### src/rtl/traceback_row_fetcher_pkg.sv
// Shared widths and request-type codes for the traceback row fetcher and
// the prefetch row dealer downstream of it.
package traceback_row_fetcher_pkg;

   localparam int N               = 16;
   localparam int LOG_N           = 4;
   localparam int DIRECTION_WIDTH = 2;
   localparam int POSITION_WIDTH  = 8;
   localparam int ROW_WIDTH       = N * DIRECTION_WIDTH;

   localparam logic [1:0] TB_REQ_CURRENT  = 2'b01;
   localparam logic [1:0] TB_REQ_PREFETCH = 2'b10;

endpackage

### src/rtl/traceback_row_fetcher.sv
// Reads the two consecutive direction-memory words the prefetch row dealer
// needs for a traceback request, with a one-entry tag to skip repeat reads.
module traceback_row_fetcher
   import traceback_row_fetcher_pkg::*;
#(
   parameter int WORDS_PER_ROW = 4,
   parameter int ADDR_WIDTH    = 10
) (
   input  logic                      clk,
   input  logic                      rst,
   input  logic                      req_valid,
   output logic                      req_ready,
   input  logic [POSITION_WIDTH-1:0] req_x,
   input  logic [POSITION_WIDTH-1:0] req_y,
   input  logic [1:0]                req_type,
   output logic                      mem_en,
   output logic [ADDR_WIDTH-1:0]     mem_addr,
   input  logic [ROW_WIDTH-1:0]      mem_rdata,
   output logic                      out_valid,
   input  logic                      out_ready,
   output logic [ROW_WIDTH-1:0]      row_k1,
   output logic [ROW_WIDTH-1:0]      row_k0,
   output logic [1:0]                prefetch_request,
   output logic [POSITION_WIDTH-1:0] in_block_y_startpoint,
   output logic [POSITION_WIDTH-1:0] prefetch_y_startpoint
);

   localparam int KW = $clog2(WORDS_PER_ROW);
   localparam logic [KW-1:0] LAST_K = KW'(WORDS_PER_ROW - 1);

   typedef enum logic [2:0] {IDLE, RD_K1, RD_K0, CAP, OUT} state_t;

   state_t                    state, next_state;
   logic [POSITION_WIDTH-1:0] x_q, tag_x, in_block_q, prefetch_q;
   logic [KW-1:0]             k_q, tag_k, req_k;
   logic [1:0]                type_q;
   logic                      tag_valid, last_q, ready_q, mem_en_q;
   logic [ADDR_WIDTH-1:0]     addr_q, addr_next;
   logic                      accept, hit, mem_en_next;
   logic [ROW_WIDTH-1:0]      row_k1_q, row_k0_q;

   // WORDS_PER_ROW is a power of two, so x*WORDS_PER_ROW + k is a concatenation
   function automatic logic [ADDR_WIDTH-1:0] word_addr(input logic [POSITION_WIDTH-1:0] x,
                                                       input logic [KW-1:0] k);
      return ADDR_WIDTH'({x, k});
   endfunction

   assign req_k = KW'(req_y >> LOG_N);
   assign hit   = tag_valid && (req_x == tag_x) && (req_k == tag_k);

   always_comb begin
      next_state  = state;
      accept      = 1'b0;
      mem_en_next = 1'b0;
      addr_next   = '0;
      case (state)
         IDLE: begin
            if (ready_q && req_valid) begin
               accept = 1'b1;
               if (hit) begin
                  next_state = OUT;
               end else begin
                  next_state  = RD_K1;
                  mem_en_next = 1'b1;
                  addr_next   = word_addr(req_x, req_k);
               end
            end
         end
         RD_K1: begin
            if (k_q == LAST_K) begin
               next_state = CAP;
            end else begin
               next_state  = RD_K0;
               mem_en_next = 1'b1;
               addr_next   = word_addr(x_q, k_q + KW'(1));
            end
         end
         RD_K0:   next_state = CAP;
         CAP:     next_state = OUT;
         OUT:     if (out_ready) next_state = IDLE;
         default: next_state = IDLE;
      endcase
   end

   // Read enable/address are registered so the SRAM sees clean signals
   always_ff @(posedge clk) begin
      if (rst) begin
         state      <= IDLE;
         ready_q    <= 1'b0;
         mem_en_q   <= 1'b0;
         addr_q     <= '0;
         x_q        <= '0;
         k_q        <= '0;
         type_q     <= '0;
         in_block_q <= '0;
         prefetch_q <= '0;
         last_q     <= 1'b0;
         tag_valid  <= 1'b0;
         tag_x      <= '0;
         tag_k      <= '0;
         row_k1_q   <= '0;
         row_k0_q   <= '0;
      end else begin
         state    <= next_state;
         ready_q  <= (next_state == IDLE);
         mem_en_q <= mem_en_next;
         addr_q   <= addr_next;
         if (accept) begin
            x_q    <= req_x;
            k_q    <= req_k;
            type_q <= req_type;
            if (req_type == TB_REQ_PREFETCH)
               prefetch_q <= req_y;
            else
               in_block_q <= req_y;
         end
         if (state == RD_K1)
            last_q <= (k_q == LAST_K);
         if (state == RD_K0)
            row_k1_q <= mem_rdata;
         // The last word of a row has no successor, so row_k0 reads as zero
         if (state == CAP) begin
            if (last_q) begin
               row_k1_q <= mem_rdata;
               row_k0_q <= '0;
            end else begin
               row_k0_q <= mem_rdata;
            end
            tag_valid <= 1'b1;
            tag_x     <= x_q;
            tag_k     <= k_q;
         end
      end
   end

   assign req_ready             = ready_q;
   assign mem_en                = mem_en_q;
   assign mem_addr              = addr_q;
   assign out_valid             = (state == OUT);
   assign row_k1                = row_k1_q;
   assign row_k0                = row_k0_q;
   assign prefetch_request      = type_q;
   assign in_block_y_startpoint = in_block_q;
   assign prefetch_y_startpoint = prefetch_q;

endmodule

### config.mk
export PLATFORM = ihp-sg13g2
export DESIGN_NAME = traceback_row_fetcher
export DESIGN_NICKNAME = d
export VERILOG_FILES = /design/src/rtl/traceback_row_fetcher_pkg.sv /design/src/rtl/traceback_row_fetcher.sv
export SDC_FILE = /design/constraint.sdc
export NUM_CORES = 1
export LEC_CHECK = 0
export ABC_AREA = 0
export BUFFER_PORTS_ARGS = -buffer_cell sg13g2_buf_2
export CORE_MARGIN = 20
export CORE_UTILIZATION = 35
export DETAILED_ROUTE_END_ITERATION = 8
export PLACE_DENSITY = 0.58
export REMOVE_ABC_BUFFERS = 1
export SLEW_MARGIN = 20
export SYNTH_ARGS = -nofsm -noshare
export SYNTH_HDL_FRONTEND = slang
export SYNTH_SLANG_ARGS = --single-unit
### constraint.sdc
create_clock -name clk -period 1.31 [get_ports clk]
set_clock_uncertainty 0.15 [all_clocks]
set_input_delay 0.0655 -clock clk [delete_from_list [all_inputs] [get_ports clk]]
set_output_delay 0.0655 -clock clk [all_outputs]
set_load 0.05 [all_outputs]
Word-level counts from Yosys, hierarchy flattened

Index checks and enable logic that the tools add are counted.

Register bits after elaboration: 119
Input port bits: 54
Output and inout port bits: 95
Logic and storage cells: 51

Reductions and logical operators: 7
$add $sub $neg: 1
Mux-type cells: 19
Eq/ne operators: 8
Bitwise logic cells: 1

Operator list:

| operator            | number |
|---|---|
| $mux 32             | 4 |
| $mux 10             | 3 |
| $pmux 10 s2         | 1 |
| $pmux 3 s5          | 1 |
| $mux 3              | 3 |
| $eq 8x8->1          | 1 |
| $eq 3x2->1 const B  | 2 |
| $logic_not 3->1     | 2 |
| $mux 1              | 6 |
| $eq 2x2->1 const B  | 2 |
| $reduce_and 2->1    | 2 |
| $eq 3x1->1 const B  | 1 |
| $eq 3x3->1 const B  | 1 |
| $logic_and 1x1->1   | 3 |
| $add 2x1->2 const B | 1 |
| $eq 2x2->1          | 1 |
| $pmux 1 s2          | 1 |
| $not 1->1           | 1 |

Logic depth before layout (Yosys ltp)

Gate-level depths: netlist of run 1.

Depth after elaboration: 7
Mapped depth: 8

Least setup slack after synthesis of run 1

Ideal clock, no wire load.

Path kind: register to register
Start: register ready_q, in the netlist req_ready
End: register prefetch_q[6], in the netlist prefetch_y_startpoint[6]
Setup time: 0.130 ns
Path slack: 0.014 ns
Stages on the path, launching flop included: 7
Arrival time: 1.016 ns
Clock period less this slack: 1.296 ns
Path through: dfrbpq_1 nand3b_1 buf_4 nor4_2 buf_8 nand2b_1 a21oi_2

Cells in the longest elaborated chain, start to end: 4

Ends and longest elaborated chain:

| element                    | line                         | source |
|---|---|---|
| start: declaration         | traceback_row_fetcher.sv:37  | `logic tag_valid, last_q, ready_q, mem_en_q;` |
| start signal: assignment   | traceback_row_fetcher.sv:105 | `ready_q <= (next_state == IDLE);` |
| $logic_and 1x1->1          | traceback_row_fetcher.sv:58  | `if (ready_q && req_valid) begin` |
| $mux 1                     | traceback_row_fetcher.sv:58  |  |
| $mux 1                     | traceback_row_fetcher.sv:56  | `case (state)` |
| $reduce_and 2->1 (no line) | n/a                          |  |
| end signal: assignment     | traceback_row_fetcher.sv:113 | `prefetch_q <= req_y;` |
| end: declaration           | traceback_row_fetcher.sv:34  | `logic [POSITION_WIDTH-1:0] x_q, tag_x, in_block_q, prefetch_q;` |

Every way passes these cells.
A chain may end at the register's enable or synchronous reset.

Worst setup path in the final report of run 1

Start: register state[1]
End: register addr_q[8], in the netlist mem_addr[8]

Cells in the longest elaborated chain, start to end: 2

Ends and longest elaborated chain:

| element                                              | line                         | source |
|---|---|---|
| start: declaration                                   | traceback_row_fetcher.sv:33  | `state_t state, next_state;` |
| start signal: assignment                             | traceback_row_fetcher.sv:104 | `state <= next_state;` |
| $eq 3x1->1 / $logic_not 3->1 (equally long branches) | traceback_row_fetcher.sv:56  |  |
| $pmux 10 s2 *                                        | traceback_row_fetcher.sv:56  |  |
| end signal: assignment                               | traceback_row_fetcher.sv:107 | `addr_q <= addr_next;` |
| end: declaration                                     | traceback_row_fetcher.sv:38  | `logic [ADDR_WIDTH-1:0] addr_q, addr_next;` |

Every way passes the cells marked *; elsewhere a longest branch is shown, timed or not.

==> flow_summary.toml, run 1 <==
[floorplan]
taps = 0
io_pins = 149
core_area_um2 = 28200
num_rows = 44
die_h_um = 210
dieArea_um2 = 44000
initial_core_util_pct = 35.8
die_w_um = 210

[power_and_ir_drop]
ir_worst_vdd_uv = 30500
netSwitchingFraction_pct = 18.5
finalPower_mw = 11.2
p_per_area_nw_per_um2 = 743
seqPwrFrac_pct = 46.2
p_switching_mw = 2.08
p_clk_share_pct = 44.9
power.leakage_nw = 919
intPower_mw = 9.16
p_comb_share_pct = 8.9

[placed_design]
place_ws_ns = 0.0226
placed_cells = 892
port_buffers = 148
gp_congestion = 0.559
dpl_cell_area_um2 = 12700
post-dp-hpwl_um = 18500

[worst_setup_path]
setup.worst_path.start_class = "flop"
required_ns = 1.41
cp_num_buf_inv = 2
crit_chain = "or2_1 -> buf_8 -> buf_1 -> nor4_1 -> a22oi_1 -> nand2_1"
path_max_fanout = 8
cp.arrival_ns = 1.36
critPathCaptureType = "flop"
critPathTopFamily = "simple AND/OR/NAND/NOR gates"
cp_slowest_cell = "nor4_1"
crit_type = "flop to flop"
critPathMaxStageDelay_ns = 0.23

[routing]
drtIter0Drc = 150
antenna_left = 0
vias_per_cell = 5.10
wl_per_cell_um = 23.9
drc = 0
vias = 5122
wirelength_um = 24000
dr.pass1.iters = 4

[cells_and_area]
antenna_cells = 0
area_growth_pct = 49.9
final_util_pct = 53.7
fin_nets = 1051
fillers = 1593
finalInstanceArea_um2 = 15100
fin_cells = 1004
drive_gt1_share_pct = 24.9

[timing]
fin_crit_sh_pct = 96.2
drv_slew = 0
final.setup.worst_slack_ns = 0.0499
fin_crit_ns = 1.26
whs_ns = 0.101
rsz0062_at_grt = "yes"
setup_viol = 0
fanout_violations = 1
tns_ns = 0
maxSlewHeadroom_pct = 90.1
hold_viol_final = 0
max_freq_mhz = 794
tightestPinTransition_ns = 0.248

[yosys]
netlist_instances = 591
post_synth_num_cell_types = 32
synth_top_area_cell = "dfrbpq_1"
synthFlopType = "dfrbpq_1"
synth_top_area_share_pct = 57.7
yosysWarningCount = 1
ys_ff_latch = 119
netlist_top_cells_area = "dfrbpq_1 (58%), nand2_1 (12%), a21oi_1 (8.7%), nand3b_1 (4.3%), buf_1 (2.7%)"
syn_area_um2 = 10100
avgSynthCellArea_um2 = 17.1
ys_seq_area_share_pct = 57.7

[clock_network]
cts_root_buffer = "buf_8"
cts_buffer_depth = 3
cts_buffers = 49
clkLatencyLatePin_ns = 0.37
h-tree-depth = 5
cts_sinks = 119
clkTransAtPathRegs_ns = 0.02
cts_tree = "done"

[worst_hold_path]
holdCritPathClass = "input pin to flop"

[job]
maxCapViolations = 0

[global_routing]
grt_pass1_vias = 5515
grt_max_degree = 17
gr-total-overflow = 0
grtUsageTotal_pct = 7.33
antenna_found_initial = 0
grt_pass1_wl_um = 37100

[outcome]
violations = "max-fanout violations"
status = "finished with violations"
## timing repair
item	CTS	global route
hold buffers	53	0
resized for setup	1	6
endpoints found under the hold margin	105	0
setup buffers	0	1
setup endpoints to repair	2	28
pin swaps	0	0
## flip-flops by register name, indices dropped and copies added, names as in the netlist
| signal | cells |
|---|---|
| row_k0 | 32 |
| row_k1 | 32 |
| mem_addr | 10 |
| in_block_y_startpoint | 8 |
| prefetch_y_startpoint | 8 |
| tag_x | 8 |
| x_q | 8 |
| state | 3 |
| k_q | 2 |
| prefetch_request | 2 |
| tag_k | 2 |
| last_q | 1 |
| mem_en | 1 |
| req_ready | 1 |
| tag_valid | 1 |
## cell type report
class	count	area, µm²	area share (%)
Inverter	15	81.6	0.539
Sequential cell	119	5830	38.5
Multi-Input combinational cell	403	3710	24.5
Clock buffer	49	1500	9.94
Tie cell	119	864	5.70
Timing Repair Buffer	290	3110	20.5
Clock inverter	9	49.0	0.324
## cells by family (layout without fill, tap and decap cells)
group           Yosys count  in the layout  share of synthesized area (%)
simple gates            262            262                           22.5
flops                   119            119                           57.7
xor+xnor                 11             11                           1.58
mux                       1              1                          0.180
buf+inv                  68            363                           5.59
compound gates          129            129                           12.3
other cells               1            119                         0.0719
## cells in the mapped netlist, drive strengths merged, types with 2 or more instances
cell type,n
nor2b,5
nand3b,34
a21oi,105
inv,15
nand2,169
a21o,2
xnor2,10
or2,3
nor4,13
and2,3
nand2b,17
o21ai,11
dfrbpq,119
nor3,7
buf,53
nor2,7
a22oi,10
nand4,2
## layout by cell type (no fill, tap or decap), types with 2 or more instances in the layout
cell	instances
nand2_1	161
buf_2	160
dfrbpq_1	119
tiehi	119
a21oi_1	97
buf_1	59
dlygate4sd3_1	53
buf_8	44
nand3b_1	34
inv_1	24
nand2b_1	17
buf_16	16
nor4_1	11
o21ai_1	11
xnor2_1	10
a22oi_1	10
nand2_2	8
a21oi_2	8
buf_4	7
nor3_1	6
nor2_1	5
nor2b_1	4
or2_1	3
nor2_2	2
nand4_1	2
and2_1	2
a21o_1	2
nor4_2	2
## power groups by stage
stage / Combinational [mW] / Clock [mW] / Sequential (mW)
2_1_floorplan: 0.277 / 0 / 5.43
3_3_place_gp: 0.901 / 0 / 5.23
3_5_place_dp: 0.902 / 0 / 5.23
4_1_cts: 1.00 / 5.12 / 5.19
5_1_grt: 1.09 / 5.33 / 5.20
6_report: 1.00 / 5.05 / 5.19
## metal layers
metal	routed length (µm)	global-route usage, %	vias to the layer above
Metal1	-	-	2765
Metal2	12900	18.4	2294
Metal3	10600	11.6	63
Metal4	395	0	0
Metal5	0	0	-
## path summary, 6_finish.rpt
path                     startpoint                                     to  slack, ns  cells after the start
max             state[1]$_SDFF_PP0_                 mem_addr[8]$_SDFF_PP0_       0.05                      6
min                        req_y[6]  prefetch_y_startpoint[6]$_SDFFE_PP0P_       0.10                      4
max reg2reg     state[1]$_SDFF_PP0_                 mem_addr[8]$_SDFF_PP0_       0.05                      6
min reg2reg  row_k0[0]$_SDFFE_PP0P_                 row_k0[0]$_SDFFE_PP0P_       0.14                      2
## worst register-to-register path: stages, from the launching register on
cell and delay (ns):
dfrbpq_1 0.19, or2_1 0.19, buf_8 0.12, buf_1 0.11, nor4_1 0.23, a22oi_1 0.11, nand2_1 0.05
No activity file was read; power rests on OpenSTA's default activity.
==> run 2: changes to the inputs <==
--- a/config.mk
+++ b/config.mk
@@ -5,7 +5,7 @@
 export SDC_FILE = /design/constraint.sdc
 export NUM_CORES = 1
 export LEC_CHECK = 0
-export ABC_AREA = 0
+export ABC_AREA = 1
 export BUFFER_PORTS_ARGS = -buffer_cell sg13g2_buf_2
 export CORE_MARGIN = 20
 export CORE_UTILIZATION = 35
==> flow_summary.toml, run 2 <==
[routing]
dr.pass1.iters = 4
wirelength_um = 22000
vias = 4791
drtIter0Drc = 168
vias_per_cell = 4.97
wl_per_cell_um = 22.8
drc = 0
antenna_left = 0

[yosys]
post_synth_num_cell_types = 25
synthFlopType = "dfrbpq_1"
syn_area_um2 = 9560
synth.most_common_cell = "dfrbpq_1"
netlist_top_cells_area = "dfrbpq_1 (61%), a21oi_1 (11%), o21ai_1 (6.7%), inv_1 (4.1%), nor2_1 (3.6%)"
ys_ff_latch = 119
yosysWarningCount = 1
netlist_instances = 558
ys_seq_area_share_pct = 61.0
avgSynthCellArea_um2 = 17.1
synth_top_area_share_pct = 61.0
synth_top_area_cell = "dfrbpq_1"
synth_common_cells = "dfrbpq_1 (119), a21oi_1 (116), inv_1 (72), o21ai_1 (71), nor2_1 (47)"

[worst_setup_path]
crit-reg2reg-capture = "mem_addr[6]$_SDFF_PP0_"
r2r_slack_ns = 0.07
required_ns = 1.39
r2r_cells = 8
path_max_fanout = 7
r2r_start = "state[0]$_SDFF_PP0_"
setup.worst_path.start_class = "flop"
crit_type = "flop to flop"
critPathCaptureType = "flop"
cp.arrival_ns = 1.32

[timing]
hold_viol_final = 0
tightestPinTransition_ns = 0.228
drv_slew = 0
maxSlewHeadroom_pct = 90.9
fin_crit_sh_pct = 94.5
rsz0062_at_grt = "yes"
fanout_violations = 1
max_freq_mhz = 807
fin_crit_ns = 1.24
whs_ns = 0.0882
setup_viol = 0

[power_and_ir_drop]
ir_worst_vdd_uv = 12300
power.leakage_nw = 886
p_per_area_nw_per_um2 = 809

[clock_network]
clkLatencyLatePin_ns = 0.37
cts_sinks = 119
cts_buffer_depth = 3
cts_root_buffer = "buf_8"
clkTransAtPathRegs_ns = 0.02
cts_buffers = 49
h-tree-depth = 5
cts_tree = "done"

[cells_and_area]
antenna_cells = 0
fillers = 1494
fin_cells = 964
mostFrequentLayoutCell = "buf_2"
final_cell_mix = "buf_2 (160), tiehi (119), dfrbpq_1 (118), a21oi_1 (116), inv_1 (81)"
drive_gt1_share_pct = 24.0
area_growth_pct = 50.4
fin_nets = 1011
final_util_pct = 53.6

[placed_design]
gp_congestion = 0.550
post-dp-hpwl_um = 16900
placed_cells = 852
port_buffers = 148

[outcome]
violations = "max-fanout violations"
status = "finished with violations"

[global_routing]
grt_pass1_vias = 5163
gr-total-overflow = 0
grt_max_degree = 17
grtUsageTotal_pct = 7.09
grt_pass1_wl_um = 33900
antenna_found_initial = 0

[worst_hold_path]
hold_end = "row_k0[2]$_SDFFE_PP0P_"
min_from = "rst"
hold_depth = 3
holdCritPathClass = "input pin to flop"

[floorplan]
num_rows = 43
dieArea_um2 = 42100
io_pins = 149
die_w_um = 205
initial_core_util_pct = 35.6
die_h_um = 205
taps = 0
core_area_um2 = 26800

[job]
maxCapViolations = 0
run 2: changes by cell type after synthesis, moves of 19 or more:
cell,before,now
nor3_1,6,33
o21ai_1,11,71
nand2_1,161,22
nor2_1,6,47
nand3b_1,34,0
a21oi_1,97,116
buf_1,37,18
inv_1,15,72
run 2: what timing repair did:
item                                    CTS  global route
setup buffers                             0             1
hold buffers                             53             0
endpoints found under the setup margin    0            40
endpoints found under the hold margin   109             0
gates resized for setup                   0             9
run 2: critical path, cell delays in order (launching register included):
cell and delay, ns:
dfrbpq_2 0.22, inv_8 0.03, and3_1 0.11, nand2_2 0.08, buf_2 0.11, inv_8 0.04
buf_1 0.14, nand3_1 0.12, a21oi_1 0.10
run 2: area by class of cell:
cell class	instances	area [µm²]	area share, %
clock buffer	49	1500	10.5
tie	119	864	6.01
clock inverter	9	49.0	0.341
multi-input combinational	322	2860	19.9
sequential	119	5830	40.6
inverter	76	446	3.10
timing repair buffer	270	2830	19.6
run 2: worst max-delay path by stage:
stage / end / startpoint / slack [ns] / cells past startpoint
floorplan: row_k1[0]$_SDFF_PP0_ / state[0]$_SDFF_PP0_ / -1.06 / 3
global placement: row_k1[18]$_SDFF_PP0_ / state[0]$_SDFF_PP0_ / 0.07 / 6
detailed placement: row_k1[13]$_SDFF_PP0_ / state[0]$_SDFF_PP0_ / 0.03 / 6
CTS: row_k1[13]$_SDFF_PP0_ / state[0]$_SDFF_PP0_ / 0.02 / 6
global route: prefetch_y_startpoint[1]$_SDFFE_PP0P_ / state[0]$_SDFF_PP0_ / -0.002 / 7
finish: mem_addr[6]$_SDFF_PP0_ / state[0]$_SDFF_PP0_ / 0.07 / 8
run 2: layer usage:
layer,vias up,global-route usage (%),wire length (µm),share of wire [%]
Metal1,2620,-,-,-
Metal2,2120,17.7,12100,55
Metal3,51,11.3,9730,44
Metal4,0,0,165,0.75
Metal5,-,0,0,0
run 2: cell families (layout without fill, tap and decap cells):
group	Yosys count	in the layout	share of synthesized area, %
buf+inv	116	404	9.09
compound gates	191	191	18.3
xor+xnor	5	5	0.759
simple gates	126	126	10.8
flops	119	119	61.0
other cells	1	119	0.0759
run 2: through the flow:
step / setup WS (ns) / power (mW) / cell area, µm² / setup TNS (ns)
floorplan: -1.06 / 6.07 / 10000 / -51.47
global placement: 0.0682 / 6.49 / 11900 / 0
detailed placement: 0.0287 / 6.51 / 11900 / 0
CTS: 0.0158 / 11.7 / 14300 / 0
global route: -0.00207 / 12.0 / 14400 / -0.00207
finish: 0.0714 / 11.6 / 14400 / 0
run 2: where the power goes:
| part | total, mW | internal (mW) | switching (mW) |
|---|---|---|---|
| combinational | 1.21 | 0.409 | 0.796 |
| sequential | 5.38 | 5.29 | 0.0899 |
| clock | 5.05 | 3.63 | 1.42 |
==> run 3: changes to the inputs <==
--- a/config.mk
+++ b/config.mk
@@ -8,9 +8,9 @@
 export ABC_AREA = 1
 export BUFFER_PORTS_ARGS = -buffer_cell sg13g2_buf_2
 export CORE_MARGIN = 20
-export CORE_UTILIZATION = 35
+export CORE_UTILIZATION = 48
 export DETAILED_ROUTE_END_ITERATION = 8
-export PLACE_DENSITY = 0.58
+export PLACE_DENSITY = 0.77
 export REMOVE_ABC_BUFFERS = 1
 export SLEW_MARGIN = 20
 export SYNTH_ARGS = -nofsm -noshare
==> flow_summary.toml, run 3 (synthesis results as in run 2) <==
[clock_network]
cts_sinks = 119
cts_buffer_depth = 3
cts_buffers = 49
clkTransAtPathRegs_ns = 0.02
clkLatencyLatePin_ns = 0.36
cts_tree = "done"
h-tree-depth = 5
cts_root_buffer = "buf_8"

[timing]
drv_slew = 0
setup_viol = 0
fanout_violations = 1
fin_crit_ns = 1.24
hold_viol_final = 0
maxSlewHeadroom_pct = 92.3
fin_crit_sh_pct = 94.7
whs_ns = 0.102
max_freq_mhz = 806
tightestPinTransition_ns = 0.193
final.setup.worst_slack_ns = 0.0689

[worst_setup_path]
setup.worst_path.start_class = "flop"
crit_type = "flop to flop"
path_max_fanout = 7
crit_chain = "inv_8 -> and3_1 -> nand2_2 -> buf_2 -> buf_1 -> o21ai_1 -> a21oi_1"
cp_num_buf_inv = 3
cp.arrival_ns = 1.33
required_ns = 1.40
critPathMaxStageDelay_ns = 0.24
critPathTopFamily = "buffers and inverters"
cp_slowest_cell = "dfrbpq_1"
critPathCaptureType = "flop"

[floorplan]
dieArea_um2 = 32800
die_w_um = 181
core_area_um2 = 19100
die_h_um = 181
io_pins = 149
taps = 0
num_rows = 36
initial_core_util_pct = 50.0

[routing]
dr.pass1.iters = 5
drt-metal2-wl_um = 12900
wl_metal4_um = 949
drtIter0Drc = 282
drc = 0
vias_per_cell = 5.22
antenna_left = 0
metal3_length_um = 9310
highest_layer = "Metal4"
vias = 5050
wirelength_um = 23200
wl_per_cell_um = 24.0

[power_and_ir_drop]
p_comb_share_pct = 10.8
p_clk_share_pct = 43.2
netSwitchingFraction_pct = 20.0
seqPwrFrac_pct = 46.0
ir_worst_vdd_uv = 7070
p_switching_mw = 2.33
intPower_mw = 9.35
p_per_area_nw_per_um2 = 808
power.leakage_nw = 417

[cells_and_area]
area_growth_pct = 51.2
drive_gt1_share_pct = 24.1
final_cell_mix = "buf_2 (159), dfrbpq_1 (119), tiehi (119), a21oi_1 (116), inv_1 (81)"
fin_nets = 1014
multi_input_comb_area_um2 = 2860
fin_cells = 967
mostFrequentLayoutCell = "buf_2"
regArea_um2 = 5830
final_util_pct = 75.6
antenna_cells = 0
fillers = 809

[outcome]
violations = "max-fanout violations"
status = "finished with violations"

[placed_design]
gp_congestion = 0.566
post-dp-hpwl_um = 17100
placed_cells = 852
place_ws_ns = -0.0171
port_buffers = 148

[global_routing]
grt_pass1_vias = 5249
gr-total-overflow = 0
antenna_found_initial = 0
grtUsageTotal_pct = 9.52
grt_pass1_wl_um = 35900
grt_max_degree = 17

[worst_hold_path]
holdCritPathClass = "input pin to flop"

[job]
maxCapViolations = 0
[run 3: path summary, 6_finish.rpt]
path / from / depth (start not counted) / slack (ns) / endpoint
worst max-delay path: state[0]$_SDFF_PP0_ / 7 / 0.07 / x_q[3]$_SDFFE_PP0P_
worst min-delay path: req_y[2] / 4 / 0.10 / prefetch_y_startpoint[2]$_SDFFE_PP0P_
worst max register to register: state[0]$_SDFF_PP0_ / 7 / 0.07 / x_q[3]$_SDFFE_PP0P_
worst min register to register: prefetch_y_startpoint[5]$_SDFFE_PP0P_ / 2 / 0.13 / prefetch_y_startpoint[5]$_SDFFE_PP0P_
[run 3: stage by stage]
stage / area (µm²) / TNS (ns) / power, mW
after floorplan: 10000 / -51.47 / 6.07
after global placement: 12000 / 0 / 6.51
after detailed placement: 12000 / -0.0365 / 6.55
after CTS: 14400 / 0 / 11.7
after global routing: 14500 / -0.00220 / 12.0
final: 14500 / 0 / 11.7
[run 3: repair_timing]
item / CTS / global route
hold endpoints to repair: 107 / 0
pin swaps: 0 / 2
setup endpoints to repair: 8 / 22
hold buffers: 54 / 0
setup buffers: 0 / 3
resized for setup: 1 / 6
[run 3: area by class of cell]
class,instances,area share [%]
Tie cell,119,5.97
Multi-Input combinational cell,322,19.8
Timing Repair Buffer,273,20.1
Clock inverter,9,0.339
Clock buffer,49,10.4
Sequential cell,119,40.3
Inverter,76,3.09
[run 3: worst min-delay path, delay by kind of cell]
family          cells  cell delay, ns
compound gates      1            0.05
buf+inv             3            0.47
[run 3: routing by layer]
layer	vias up	GRT usage (%)
Metal5	-	0
Metal4	0	0.586
Metal3	141	13.5
Metal2	2281	25.5
Metal1	2628	-
[run 3: power groups by stage]
| stage | logic (mW) | clock network, mW | registers, mW |
|---|---|---|---|
| after floorplan | 0.351 | 0 | 5.72 |
| after global placement | 1.11 | 0 | 5.40 |
| after detailed placement | 1.14 | 0 | 5.41 |
| after CTS | 1.24 | 5.10 | 5.37 |
| after global routing | 1.36 | 5.29 | 5.39 |
| final | 1.26 | 5.05 | 5.38 |
